## src/rtl/store_merge_ctrl.sv

```systemverilog
// Read-merge-write controller: splices a 32-bit store into a 512-bit line via READ/MERGE/WRITE.
// Define STORE_BYTE_MASK_EN to add the req_be byte-enable port (default build replaces the full word).
module store_merge_ctrl #(
  parameter int INDEX_W = 6
) (
  input  logic               clk,
  input  logic               rst,
  input  logic               req_valid,
  output logic               req_ready,
  input  logic [INDEX_W-1:0] req_index,
  input  logic [3:0]         req_word,
  input  logic [31:0]        req_data,
`ifdef STORE_BYTE_MASK_EN
  input  logic [3:0]         req_be,
`endif
  output logic               arr_rd_en,
  output logic [INDEX_W-1:0] arr_rd_index,
  input  logic [511:0]       arr_rd_data,
  output logic               arr_wr_en,
  output logic [INDEX_W-1:0] arr_wr_index,
  output logic [511:0]       arr_wr_data,
  output logic               done,
  output logic [15:0]        store_cnt
);

  typedef enum logic [1:0] {
    ST_IDLE  = 2'd0,
    ST_READ  = 2'd1,
    ST_MERGE = 2'd2,
    ST_WRITE = 2'd3
  } state_t;

  state_t             state_q, state_d;
  logic [INDEX_W-1:0] index_q, index_d;
  logic [3:0]         word_q, word_d;
  logic [31:0]        data_q, data_d;
  logic [511:0]       line_q, line_d;
  logic [15:0]        cnt_q, cnt_d;
  logic [3:0]         be_s;
  logic               hs_s;

  // Bit offset of byte b in word w is {w, b, 3'b000}, so no offset can spill into a neighbour word.
  function automatic logic [511:0] merge_line(input logic [511:0] line,
                                              input logic [3:0]   word,
                                              input logic [31:0]  data,
                                              input logic [3:0]   be);
    logic [511:0] res;
    logic [8:0]   off;
    res = line;
    for (int b = 0; b < 4; b++) begin
      off = {word, b[1:0], 3'b000};
      res[off +: 8] = be[b] ? data[b*8 +: 8] : res[off +: 8];
    end
    return res;
  endfunction

  assign hs_s = req_valid && (state_q == ST_IDLE);

`ifdef STORE_BYTE_MASK_EN
  logic [3:0] be_q, be_d;

  always_comb begin
    if (hs_s) begin
      be_d = req_be;
    end else begin
      be_d = be_q;
    end
  end

  always_ff @(posedge clk) begin
    if (rst) begin
      be_q <= 4'h0;
    end else begin
      be_q <= be_d;
    end
  end

  assign be_s = be_q;
`else
  assign be_s = 4'hF;
`endif

  // FSM state register plus datapath registers.
  always_ff @(posedge clk) begin
    if (rst) begin
      state_q <= ST_IDLE;
      index_q <= '0;
      word_q  <= 4'h0;
      data_q  <= 32'h0;
      line_q  <= 512'h0;
      cnt_q   <= 16'h0;
    end else begin
      state_q <= state_d;
      index_q <= index_d;
      word_q  <= word_d;
      data_q  <= data_d;
      line_q  <= line_d;
      cnt_q   <= cnt_d;
    end
  end

  // FSM next-state logic.
  always_comb begin
    state_d = state_q;
    case (state_q)
      ST_IDLE:  begin
        if (hs_s) begin
          state_d = ST_READ;
        end else begin
          state_d = ST_IDLE;
        end
      end
      ST_READ:  state_d = ST_MERGE;
      ST_MERGE: state_d = ST_WRITE;
      ST_WRITE: state_d = ST_IDLE;
      default:  state_d = ST_IDLE;
    endcase
  end

  // FSM output decode.
  always_comb begin
    req_ready = 1'b0;
    arr_rd_en = 1'b0;
    arr_wr_en = 1'b0;
    done      = 1'b0;
    case (state_q)
      ST_IDLE:  req_ready = 1'b1;
      ST_READ:  arr_rd_en = 1'b1;
      ST_MERGE: req_ready = 1'b0;
      ST_WRITE: begin
        arr_wr_en = 1'b1;
        done      = 1'b1;
      end
      default: begin
        req_ready = 1'b0;
        arr_rd_en = 1'b0;
        arr_wr_en = 1'b0;
        done      = 1'b0;
      end
    endcase
  end

  // Request capture, line merge and saturating completion count.
  always_comb begin
    if (hs_s) begin
      index_d = req_index;
      word_d  = req_word;
      data_d  = req_data;
    end else begin
      index_d = index_q;
      word_d  = word_q;
      data_d  = data_q;
    end

    if (state_q == ST_MERGE) begin
      line_d = merge_line(arr_rd_data, word_q, data_q, be_s);
    end else begin
      line_d = line_q;
    end

    if ((state_q == ST_WRITE) && (cnt_q != 16'hFFFF)) begin
      cnt_d = cnt_q + 16'd1;
    end else begin
      cnt_d = cnt_q;
    end
  end

  assign arr_rd_index = index_q;
  assign arr_wr_index = index_q;
  assign arr_wr_data  = line_q;
  assign store_cnt    = cnt_q;

endmodule

```

## config.mk

```make
export PLATFORM = ihp-sg13g2
export DESIGN_NAME = store_merge_ctrl
export DESIGN_NICKNAME = d
export VERILOG_FILES = /design/src/rtl/store_merge_ctrl.sv
export SDC_FILE = /design/constraint.sdc
export NUM_CORES = 1
export LEC_CHECK = 0
export ABC_AREA = 0
export BUFFER_PORTS_ARGS = -buffer_cell sg13g2_buf_2
export CAP_MARGIN = 0
export CORE_MARGIN = 20
export CORE_UTILIZATION = 49
export CTS_BUF_LIST = sg13g2_buf_8
export DETAILED_ROUTE_END_ITERATION = 7
export GPL_ROUTABILITY_DRIVEN = 0
export PLACE_DENSITY = 0.77
export SKIP_CTS_REPAIR_TIMING = 1
export SYNTH_ARGS = -nofsm -noshare
export SYNTH_HDL_FRONTEND = slang
export SYNTH_SLANG_ARGS = --single-unit
```

## constraint.sdc

```tcl
create_clock -name clk -period 1.6 [get_ports clk]
set_clock_uncertainty 0.15 [all_clocks]
set_input_delay 0.16 -clock clk [delete_from_list [all_inputs] [get_ports clk]]
set_output_delay 0.16 -clock clk [all_outputs]
set_load 0.005 [all_outputs]
```

Word level (Yosys, flattened, before mapping)

Index checks and enable logic that the tools add are counted.

Bits in registers: 572
Bits in latches: 0
Memory bits (writable): 0
ROM bits: 0
Input bits: 557
Output and inout port bits: 544
Memories kept: 0

Add/sub/neg operators: 5
Multiply operators: 0
Div/mod/pow operators: 0
Magnitude comparators: 0
Equal/unequal tests: 4
Shift operators: 8
Multiplexer cells: 9
Bitwise operators: 0
Reduce and logical (&&, ||, !) cells: 3

Operators with widths:

| cell                       | count |
|---|---|
| $bwmux W512                | 4 |
| $shift A8 B11 Y512 const A | 4 |
| $shiftx A8 B11 Y512        | 4 |
| $neg A9 Y11                | 4 |
| $add A16 B1 Y16 const B    | 1 |
| $ne A16 B16 Y1 const B     | 1 |
| $pmux W2 S4                | 1 |
| $eq A2 B2 Y1 const B       | 2 |
| $mux W1                    | 4 |
| $eq A2 B1 Y1 const B       | 1 |
| $logic_and A1 B1 Y1        | 2 |
| $logic_not A2 Y1           | 1 |

Longest topological paths before layout

Gate-level depths: netlist (run 1).

Depth in word-level cells: 6
Gate-level depth with buffers: 8

Worst setup path before layout (run 1)

OpenSTA, ideal clock, no wires.

Kind: flip-flop to flip-flop
Start: register state_q[0]
End: register cnt_q[10] (netlist: store_cnt[10])
Library setup time: 0.122 ns
Data arrival time: 1.006 ns
Required time: 1.328 ns
Setup slack: 0.322 ns
Cell stages (with the launch flop): 8
Clock period less this slack: 1.278 ns
Path through: dfrbpq_1 -> buf_4 -> and4_1 -> buf_4 -> nand3_1 -> buf_4 -> nor4_1 -> mux2_1

Cells in the longest elaborated chain, start to end: 2

RTL lines:

| item                     | line | source |
|---|---|---|
| start: declaration       | 33   | `state_t state_q, state_d;` |
| start signal: assignment | 93   | `state_q <= state_d;` |
| $eq A2 B2 Y1             | 161  | `if ((state_q == ST_WRITE) && (cnt_q != 16'hFFFF)) begin` |
| $logic_and A1 B1 Y1      | 161  |  |
| end signal: assignment   | 98   | `cnt_q <= cnt_d;` |
| end: declaration         | 38   | `logic [15:0] cnt_q, cnt_d;` |

Every way passes these cells.
A chain may end at the register's enable or synchronous reset.

Final worst setup path (run 1)

Start: register word_q[2]
End: register line_q[144] (netlist: arr_wr_data[144])

Cells in the longest elaborated chain, start to end: 6
Elaborated cells between the ends (all ways): 16
Classes of those cells: add/sub: 4; shift: 8; mux: 4

RTL lines:

| item                                                             | line | source |
|---|---|---|
| start: declaration                                               | 35   | `logic [3:0] word_q, word_d;` |
| start signal: assignment                                         | 95   | `word_q <= word_d;` |
| $neg A9 Y11                                                      | 52   | `res[off +: 8] = be[b] ? data[b*8 +: 8] : res[off +: 8];` |
| $shiftx A8 B11 Y512 / $shift A8 B11 Y512 (equally long branches) | 52   |  |
| $bwmux W512 (3 in a row)                                         | 52   |  |
| $bwmux W512 (*)                                                  | 52   |  |
| end signal: assignment                                           | 97   | `line_q <= line_d;` |
| end: declaration                                                 | 37   | `logic [511:0] line_q, line_d;` |

Mark *: on every way between the ends. The rest lies on a longest branch, timed or not.

==> results of run 1 <==
-- cells by family after synthesis --
kind of cell / share of synthesized area (%)
XOR/XNOR: 0.04827
multiplexers: 1.840
AND/OR/NAND/NOR: 27.53
AO/OA/AOI/OAI: 12.50
buffers and inverters: 11.48
other: 0.01207
flip-flops: 46.59
-- registers in the layout, indices dropped and copies added, names as in the netlist --
register	cells
arr_wr_data	512
state_q	2
store_cnt	16
arr_rd_index	6
data_q	32
word_q	4
-- placed cells by master, fill, tap and decap left out, drive strengths merged --
cell type	instances
a21o	88
mux2	61
nand2b	10
and3	360
and2	6
dfrbpq	572
buf	1965
xnor2	1
o21ai	196
nand3b	1
nor4	4
or4	1
nand3	4
nand2	102
inv	369
nand4	6
dlygate4sd3	557
xor2	1
tiehi	572
nor2	488
a21oi	508
and4	3
or3	1
a221oi	1
nor2b	19
nor3	784
-- metal layers --
metal	wire length, um	vias to the layer above
Metal1	-	18755
Metal2	115500	20275
Metal3	104700	4014
Metal4	35070	217
Metal5	2512	-
-- power groups by stage --
stage               logic, mW  registers, mW  clock network [mW]
finish                   7.42           21.8                8.54
global route             7.88           21.8                8.93
CTS                      6.09           21.7                8.31
detailed placement       6.07           21.9                   0
global placement         5.95           21.9                   0
floorplan                3.05           21.6                   0
-- worst max-delay path: cells and delay by family, from the launching register on --
family / cells / cell delay, ns
buffers and inverters: 4 / 0.50
flip-flops: 1 / 0.23
AND/OR/NAND/NOR: 4 / 0.57
-- cell type report --
| type | count | area [um2] |
|---|---|---|
| fill | 5117 | 32620 |
| sequential | 572 | 28030 |
| timing repair buffer | 2425 | 26040 |
| multi-input combinational | 2645 | 25230 |
| tie | 572 | 4151 |
| clock buffer | 97 | 2288 |
| inverter | 366 | 1992 |
| clock inverter | 3 | 18.14 |
-- synth_stat cells (2+ instances only) --
master,n
sg13g2_and3_1,360
sg13g2_nor2b_1,14
sg13g2_buf_16,9
sg13g2_buf_8,18
sg13g2_nand2_1,102
sg13g2_and2_1,6
sg13g2_buf_1,181
sg13g2_buf_2,247
sg13g2_nor4_1,2
sg13g2_mux2_1,61
sg13g2_a21oi_1,508
sg13g2_nand3_1,4
sg13g2_o21ai_1,196
sg13g2_nand4_1,6
sg13g2_nor3_1,783
sg13g2_nor4_2,2
sg13g2_nor2_1,488
sg13g2_a21o_1,88
sg13g2_buf_4,36
sg13g2_dfrbpq_1,572
sg13g2_nand2b_1,10
sg13g2_and4_1,3
sg13g2_inv_1,366
sg13g2_nor2b_2,5
-- metrics by stage --
step	area (um2)	setup TNS, ns	hold WS [ns]
detailed placement	76300	-0.2381	0.1468
CTS	78610	-0.4263	-0.2606
floorplan	64290	0	0.1158
finish	87750	-0.02455	0.1569
global placement	76260	0	0.1457
global route	87750	-0.9002	0.1247
-- final timing paths --
check | endpoint | start | slack (ns) | depth (start not counted)
worst max register to register | arr_wr_data[144] | word_q[2] | -0.02 | 8
worst max-delay path | arr_wr_data[144] | word_q[2] | -0.02 | 8
worst min register to register | data_q[18] | data_q[18] | 0.16 | 2
worst min-delay path | data_q[18] | data_q[18] | 0.16 | 2
==> run summary, run 1 <==
The flow ran to the end, but the final reports show violations. The final reports fail on fanout limit, setup timing. The total clock buffers created by CTS is 89, and the setup slack of the critical path after layout is -0.02455 ns. Total congestion overflow: 0.

During tapcell insertion the tool placed 0 well taps. Summed over all nets, the switching power comes to 8.924 mW. For this design, the sink count on the clock tree is 572. The largest single stage delay on the critical path is 0.23 ns.

The first global-routing pass estimated 307.8 mm of wire. The largest individual stage delay along the critical path comes from the cell sg13g2_dfrbpq_2. For the internal power consumption, the log shows 28.82 mW.

For this design the static power due to leakage is 2772 nW. The power per unit of standard cell area was 430.2 nW/um2; the part of the total power dissipated in sequential elements was 57.7%. STA classifies the critical path startpoint as a flop. The design draws 37.75 mW.

STA puts the critical path data required time at 1.67 ns. In the routed design, unresolved DRC markers number 0. Post-synthesis cell type with the largest combined area: sg13g2_dfrbpq_1. For this run, the total global-route usage over all layers was measured as 18.26%.

Dominant synthesized flop cell: sg13g2_dfrbpq_1. Via count of the first global-routing pass: 35,672. The run gives 1.69 ns as the data arrival time of the critical path. Type of the setup path with the least slack: flop to flop.

The worst-case IR drop observed on VDD is 0.01672 V. The number of hold violations in the final report was 0; the highest net fanout along the worst path was 8. In this run the core area contains 91 standard-cell rows. For the clock insertion delay at the later pin of the skew report, the log shows 0.40 ns. TritonCTS built the clock tree.

The H-tree generated during clock tree synthesis spans 4 levels. The highest achievable clock rate was 615.6 MHz. The number of max-slew violations in the final report is 0, and the Metal4 routing resource usage after global routing is 1.427%.

The routed wire length per instance is 38.59 um. In this run the worst hold path is classified as flop to flop. The critical path goes through nor2b_1 -> buf_8 -> buf_2 -> buf_2 -> buf_1 -> and3_1 -> nor3_1 -> nor3_1. At the pin with the least slew margin, the transition time is 0.4316 ns.

The sort of element at the end of the critical path was a flop. Cells with a size suffix above 1 make up 21.56% of the layout. The logs give 1 for the number of warnings printed during yosys synthesis and 7,228 for the post-layout net count.

The width of the die is 390.4 um. The tools report the cell at the root of the clock tree as sg13g2_buf_8. Number of top-level pins: 1,101. The number of optimization iterations in the first detailed-route pass is 5, and the final critical-path required period is 1.625 ns. The gate count of the mapped netlist was 4,075; the count of input and output buffers was 1,100. Prior to clock tree synthesis, the placed netlist has a worst setup slack of -0.05365 ns. The starting density of the core is 49.97%.

The count of nets left with antenna violations once routing finished came out at 0. In this run, the combinational gates consume 19.7% of the power. The share of synthesized area in the top cell type comes to 46.59%. The die is 390.4 um tall. Max-cap violations in this run came to 0.

For the setup-violating endpoint count in the final report, the log shows 1. The floorplan step defined a core boundary enclosing 120,400 um2. The share of power burned in the clock network came out at 22.6%. Once layout is complete, the cells apart from fillers number 6,680. The global routing stage identified its most utilized layer as Metal2.

The number of cells after detailed placement was 6,023; the global-route track usage on Metal2 was 43.31%. The area growth from synthesis to layout is 45.90%. The Metal3 capacity usage during global routing came out at 29.39%. The share of the Yosys chip area taken by registers is 46.59%. The tools report the total die area as 152,400 um2. For the count of cell types in the netlist, the log shows 32. The detailed-route vias per instance was 6.476; the mean instance size in the synthesized netlist was 14.76 um2. For this run, the share of the core covered by cells in the final layout is 72.90%.

Measured against its own limit, the worst slew margin works out to 82.79%. Detailed routing inserted a total of 43,261 vias. Initial antenna violation count: 0.

The number of antenna diodes in the final layout is 0. The synthesized design contains 572 register bits. The detailed placer's ending HPWL was 186.6 mm. The share of the cycle needed by the critical path after routing is 101.5%. Sorting the synthesized cells by area gives the leading types as sg13g2_dfrbpq_1, sg13g2_nor3_1, sg13g2_a21oi_1. The largest net degree at the start of global routing was 17; the combined area of all synthesized cells was 60,150 um2. The logs give 1 for the number of max-fanout violations in the final report and 257.8 mm for the total wire length. The maximum count of clock buffers along a single path is 3, and the switching fraction of total power is 23.64%.

The clock-pin slew of the registers on the worst-case setup and hold paths was 0.04 ns; the initial detailed-routing violation count was 5,321.
(Power assumes the default switching activity.)
==> inputs of run 2 (changes only) <==
--- a/config.mk
+++ b/config.mk
@@ -14,6 +14,7 @@
 export DETAILED_ROUTE_END_ITERATION = 7
 export GPL_ROUTABILITY_DRIVEN = 0
 export PLACE_DENSITY = 0.77
+export REMOVE_ABC_BUFFERS = 1
 export SKIP_CTS_REPAIR_TIMING = 1
 export SYNTH_ARGS = -nofsm -noshare
 export SYNTH_HDL_FRONTEND = slang
==> run 2 against run 1 <==
Net effect:
- the flow still finishes with violations (fanout limit, setup timing)
- via count fell by 2.4%
- setup slack got worse by 0.0057 ns
- final area barely moved
- global-route usage fell by 1.7 points
- sequential share of layout area barely moved
- worst hold slack got worse by 0.10 ns
- flip-flop and latch count did not move
- largest power group unchanged
- maximum frequency fell by 0.35%
==> run summary, run 2 (synthesis gave the netlist of run 1 again) <==
Measured against its own limit, the worst slew margin works out to 86.27%. The setup slack of the critical path after layout is -0.03020 ns. The logs give 169.3 mm for the detailed placer's ending HPWL and 572 for the clock net sink count. The cell that appears most often on the critical path is sg13g2_buf_1.

Highest achievable clock rate: 613.4 MHz. Clock tree synthesis selected as its root buffer the cell sg13g2_buf_8. The largest net degree at the start of global routing came out at 17.

In this run, CTS created clock tree buffers numbering 89. Leaving out fill and tap cells, the most frequent cells in the layout are sg13g2_buf_2, sg13g2_nor3_1, sg13g2_dfrbpq_1, sg13g2_tiehi, sg13g2_dlygate4sd3_1. After detailed routing, the total wire length is 239.0 mm.

The register with the most flip-flops in the layout has 512 of them. The count of input and output buffers came out at 1,100. In this run the worst path has a maximum fanout of 8. Cell at the slowest stage of the critical path: sg13g2_dfrbpq_1. For this run, the slowest stage of the critical path takes 0.24 ns.

The via count of the first global-routing pass is 35,308, and the detailed-route vias per instance is 6.340. Type of the setup path with the least slack: flop to flop. The number of max-fanout violations in the final report is 1.

The tool flagged a number of max-cap violations equal to 0. The worst register-to-register path ends at arr_wr_data[145]. In the final layout, the multi-input gates occupy 25,240 um2.

The tools report the total die area as 152,400 um2. Across every metal layer, demand over resource in global routing totals 16.56%. The tightest min-delay check is of the input port to flop type.

After filler insertion, the fill cell instance count of the layout stands at 5,057. At the worst endpoint, the required time is 1.66 ns. The library cell used most frequently in the layout, excluding fill and tap cells, is sg13g2_buf_2. The final critical-path required period works out to 1.630 ns. The first global-routing pass estimated 286.4 mm of wire.

The register area is 28,020 um2, and the routed wire length per instance is 35.90 um. The analysis attributes to cell leakage a power of 2790 nW. Once detail routing completed, the nets flagged for antenna violations numbered 0. The total number of vias is 42,210.

Post-layout net count: 7,207. The flow ran to the end, but the final reports show violations. The depth of the most critical reg-to-reg path works out to 6. The final reports fail on fanout limit, setup timing. TritonCTS built the clock tree.

The end point of the critical path was arr_wr_data[145]. The critical path starts at state_q[1]. The total number of placement rows was 91; the area of all placed cells without fillers was 87,680 um2.

The internal reg-to-reg setup slack was -0.03 ns. The tools report the sum of internal, switching and leakage power as 37.52 mW. For this run, design rule violations remaining after detail routing come to 0.

The number of max-slew violations in the final report is 0. The y dimension of the die is 390.4 um. The total congestion overflow came out at 0. The initial utilization of the core area, before any placement, comes to 49.97%.

The nature of the critical path startpoint was a flop. VDD sags by at most 0.008438 V. Share of the cycle needed by the critical path after routing: 101.9%.

Traced cell by cell, the critical path runs through nor2b_1 -> buf_8 -> buf_1 -> buf_1 -> nor2_1 -> nor3_1. The tools report the number of hold violations in the final report as 0. The tools report the reg-to-reg critical path startpoint as state_q[1]. Clock-pin slew was measured on the worst setup and hold paths at 0.04 ns. At the pin with the least slew margin, the transition time is 0.3443 ns. Across the placement rows, the number of tap cells is 0. For the setup-violating endpoint count in the final report, the log shows 2. The clock passes through at most 3 buffers. The logs give 1.69 ns for the data arrival time of the critical path and 0.39 ns for the clock insertion delay at the later pin of the skew report. Cells with a size suffix above 1 make up 21.87% of the layout.

Width of the die: 390.4 um. The worst setup path is captured at a flop. The tightest hold path in the finished design has a slack of 0.05304 ns. The initial antenna violation count was 0; the H-tree depth was 4.

In this run the cell area measured after placement is 76,230 um2. The area growth from synthesis to layout was 45.78%. Power spread over the standard cell area amounts to 427.9 nW/um2. The placeable core region was 120,400 um2; the number of optimization iterations in the first detailed-route pass was 5. 1,101 I/O pins were placed. For the count of antenna diodes in the layout, the log shows 0. Initial detailed-routing violation count: 4,926.
==> run 2: worst min path at each step <==
stage | startpoint | to | slack (ns) | depth (start not counted)
final | arr_rd_data[348] | arr_wr_data[348] | 0.05 | 5
after global routing | req_valid | data_q[6] | 0.03 | 5
after CTS | req_index[1] | arr_rd_index[1] | -0.26 | 3
after detailed placement | arr_wr_data[278] | arr_wr_data[278] | 0.15 | 2
after global placement | arr_rd_index[3] | arr_rd_index[3] | 0.14 | 2
after floorplan | rst | arr_rd_index[0] | 0.06 | 1
==> run 2: layer usage <==
| metal | part of all wire, % | track usage, % | vias up | routed length (um) |
|---|---|---|---|---|
| Metal1 | - | - | 18717 | - |
| Metal2 | 45 | 37.93 | 19623 | 107100 |
| Metal3 | 42 | 28.14 | 3639 | 101400 |
| Metal4 | 12 | 0.9280 | 231 | 27700 |
| Metal5 | 1.2 | 0.1947 | - | 2805 |
==> run 2: critical path: cells and delay by family (launching register included) <==
family	cells	cell delay (ns)
buf+inv	3	0.60
simple gates	3	0.45
flops	1	0.24
==> run 2: layout make-up <==
type	count	share of cell area (%)
clock inverters	2	0.01655
clock buffers	97	2.609
repair buffers	2404	29.62
multi-input cells	2645	28.78
inverters	366	2.272
flip-flops and latches	572	31.96
tie cells	572	4.735
==> run 2: stage by stage <==
step / utilization (%) / TNS (ns) / std cells / setup slack, ns
2_1_floorplan: - / -5407.38 / 4155 / -10.92
3_3_place_gp: 63.31 / 0 / 5995 / 0.08619
3_5_place_dp: 63.33 / -0.01619 / 5999 / -0.01619
4_1_cts: 65.25 / -0.03295 / 6098 / -0.02323
5_1_grt: 72.85 / -0.8697 / 6658 / -0.1178
6_report: 72.85 / -0.04042 / 6658 / -0.03020
==> run 2: report_power, final <==
part,switching (mW),internal [mW],total [mW]
combinational,3.95,3.31,7.26
clock,4.02,4.47,8.49
sequential,0.716,21.1,21.8
==> inputs of run 3 (changes only) <==
--- a/config.mk
+++ b/config.mk
@@ -5,15 +5,15 @@
 export SDC_FILE = /design/constraint.sdc
 export NUM_CORES = 1
 export LEC_CHECK = 0
-export ABC_AREA = 0
+export ABC_AREA = 1
 export BUFFER_PORTS_ARGS = -buffer_cell sg13g2_buf_2
 export CAP_MARGIN = 0
-export CORE_MARGIN = 20
-export CORE_UTILIZATION = 49
+export CORE_AREA = 20 20 361 364
 export CTS_BUF_LIST = sg13g2_buf_8
 export DETAILED_ROUTE_END_ITERATION = 7
+export DIE_AREA = 0 0 381 384
 export GPL_ROUTABILITY_DRIVEN = 0
-export PLACE_DENSITY = 0.77
+export PLACE_DENSITY = 0.71
 export REMOVE_ABC_BUFFERS = 1
 export SKIP_CTS_REPAIR_TIMING = 1
 export SYNTH_ARGS = -nofsm -noshare
==> run 3 against run 2 <==
Net effect:
- the flow still finishes with violations (fanout limit, setup timing)
- sequential share of layout area increased by 3.4 points
- setup slack worse by 0.016 ns
- critical endpoint is now store_cnt[12]
- largest power group unchanged
- final area fell by 9.5%
- critical path depth increased by 5
- non-clock buffer count fell by 55
- clock power barely moved
- combinational power fell by 2%
- first-iteration DRC count shrank 6.8%
- clock-buffer cell count is the same
==> run summary, run 3 <==
The initial antenna violation count was 1. The fraction of final layout cells with drive strength greater than 1 works out to 25.41%. The first global-routing pass estimated 274.4 mm of wire. The count of nets left with antenna violations once routing finished came out at 0. The library cell with the highest instance count after synthesis was sg13g2_a21oi_1.

The peak per-stage delay on the critical path is 0.20 ns. The total overflow left after global routing is 0. Setup violations remaining at the end of the flow were counted as 18.

The mean instance size in the synthesized netlist was 16.33 um2. Synthesis inferred 572 register bits. The type of the worst min-delay path was flop to flop. The pre-antenna-repair detailed-routing pass consisted of 5 iterations.

The worst hold path begins at arr_rd_index[4]. TritonCTS built the clock tree. The tools report the leakage power summed over all cells as 2966 nW. The area growth from synthesis to layout works out to 58.00%.

Summed over all layers, the routed wires come to 228.7 mm. The run gives 50,220 um2 as the combined area of all synthesized cells. The checks that failed: fanout limit, setup timing. The detailed-route DRC error count was 0. After synthesis, the cell types taking the most area are sg13g2_dfrbpq_1, sg13g2_a21oi_1, sg13g2_o21ai_1.

The peak supply drop was 0.01443 V. No sink is reached through more buffers than the 3 on the longest clock path. In the finished design, the share of the clock period the worst path needs comes to 102.9%.

The worst setup path is captured at a flop. The library cell used most frequently in the layout, excluding fill and tap cells, is sg13g2_buf_2. The cell at the root of the clock tree was sg13g2_buf_8.

The worst setup path is launched from a flop. The via count of the first global-routing pass came out at 31,107. Cell at the slowest stage of the critical path: sg13g2_dfrbpq_2. The run gives 572 as the clock net sink count. For this block, the initial DRC count from the detailed router was 4,590.

The setup slack of the critical path after layout is -0.04595 ns. The signal on the critical path passes through inv_4 -> nor3_2 -> nand4_1 -> nor3_2 -> nand3_1 -> nor3_2 -> nand3_1 -> buf_4 -> nand2_2 -> nand2_2 -> a21oi_2. The number of hold violations in the final report is 0.

The power per unit of standard cell area is 471.8 nW/um2, and the placeable core region is 115,900 um2. The routed wire length per instance was 39.97 um. Area of all placed cells without fillers: 79,350 um2. The tools report the count of antenna diodes in the layout as 0. The count of input and output buffers works out to 1,100. The flow ran to the end, but the final reports show violations. The cell that appears most often on the critical path is sg13g2_nor3_2. The detailed-route vias per instance is 6.565, and the setup slack at placement is -0.02156 ns. Once placement finished, the instance area stood at 67,800 um2.

During tapcell insertion the tool placed 0 well taps. Clock-pin slew was measured on the worst setup and hold paths at 0.04 ns. In the synthesized netlist the dominant register cell turns out to be sg13g2_dfrbpq_1. Measured along the x axis, the die boundary spans 381 um.

The logs give 0 for the number of maximum-capacitance constraint violations and 3,075 for the gate count of the mapped netlist. The number of flip-flops in the largest register was 512; the highest achievable clock rate was 607.6 MHz. For the pin with the worst max-slew slack, the measured transition is 0.4934 ns. The total number of vias was 37,563; the y dimension of the die was 384 um. Leaving out fill and tap cells, the most frequent cells in the layout are sg13g2_buf_2, sg13g2_a21oi_1, sg13g2_tiehi. The final critical-path required period was 1.646 ns; the post-layout net count was 6,272.

The initial utilization of the core area, before any placement, comes to 43.32%. Setup repair after global routing could not meet its margin everywhere. The run gives 0.1590 ns as the worst hold margin. The count of cell types in the netlist was 24. The completed layout was analyzed and its total power is 37.44 mW.

1,101 I/O pins were placed. The origin of the worst setup path was store_cnt[2]. The worst pin sits at a relative slew slack of 80.32%. The top cell type's share of synthesized area is 55.81%.

Across every metal layer, demand over resource in global routing totals 17.23%. The floorplan step defined a die boundary enclosing 146,300 um2. The post-synthesis cell type with the largest combined area was sg13g2_dfrbpq_1. The run gives 1 as the number of max-fanout violations in the final report. The run gives 4 as the H-tree depth. The tools report the largest net degree at the start of global routing as 17. At the worst endpoint, the arrival time is 1.77 ns. The number of max-slew violations in the final report is 0, and the critical path data required time is 1.72 ns. The highest net fanout along the worst path came out at 8. In the final timing run, aggregate negative setup slack is -0.5160 ns. Total number of placement rows: 90.

After synthesis, the most frequently instantiated cells are sg13g2_a21oi_1, sg13g2_dfrbpq_1, sg13g2_o21ai_1. Buffers inserted during clock tree synthesis total 89. Clock latency on the worst-skew pair, taken at its later pin, is 0.39 ns. The number of warnings printed during yosys synthesis was 1. In this run the critical register-to-register path is launched from store_cnt[2]. Detailed placement ended at an HPWL of 170.7 mm. For this run, the register share of the synthesized area comes to 55.81%. Type of the setup path with the least slack: flop to flop.
[run 3: cell count changes after synthesis, sizes merged, moves of 16 or more]
| cell | previous run | this run |
|---|---|---|
| a21oi | 508 | 698 |
| o21ai | 196 | 555 |
| buf | 491 | 371 |
| inv | 366 | 70 |
| nand3 | 4 | 107 |
| mux2 | 61 | 0 |
| a22oi | 0 | 384 |
| nand2 | 102 | 80 |
| nor2b | 19 | 3 |
| a21o | 88 | 0 |
| nor2 | 488 | 219 |
| nor3 | 784 | 7 |
| and3 | 360 | 0 |
[run 3: cells by family after synthesis]
group,synth area share (%)
AO/OA/AOI/OAI,31.02
flip-flops,55.81
buffers and inverters,6.320
AND/OR/NAND/NOR,6.689
XOR/XNOR,0.1445
other,0.01445
[run 3: critical path: cells and delay by family, from the launching register on]
kind            cells  cell delay [ns]
simple gates        8             0.94
compound gates      1             0.06
buf+inv             2             0.15
flops               1             0.20
[run 3: worst paths after layout]
check | to | slack, ns | cells after the start
max | store_cnt[12] | -0.05 | 11
min reg2reg | arr_rd_index[4] | 0.16 | 2
max reg2reg | store_cnt[12] | -0.05 | 11
min | arr_rd_index[4] | 0.16 | 2
[run 3: through the flow]
stage,instances,utilization [%]
after global routing,5722,68.44
after CTS,5159,60.46
after detailed placement,5061,58.47
after floorplan,3275,-
after global placement,5053,58.42
final,5722,68.44
[run 3: area by class of cell]
cell class                 instances  area [um2]
clock buffer                      97        2288
clock inverter                     1       10.89
fill                            5233       36590
inverter                          70       401.0
multi-input combinational       2061       19070
sequential                       572       28030
tie                              572        4151
timing repair buffer            2349       25400
[run 3: per-layer routing]
layer	global-route usage [%]	wire length [um]
Metal5	0.2105	1880
Metal4	0.9660	26160
Metal3	29.06	99750
Metal2	39.61	100900
[run 3: power by group]
| group | internal (mW) | switching (mW) | total, mW |
|---|---|---|---|
| clock | 4.47 | 4.01 | 8.48 |
| combinational | 3.07 | 4.04 | 7.12 |
| sequential | 21.2 | 0.666 | 21.8 |
| total | 28.7 | 8.72 | 37.4 |
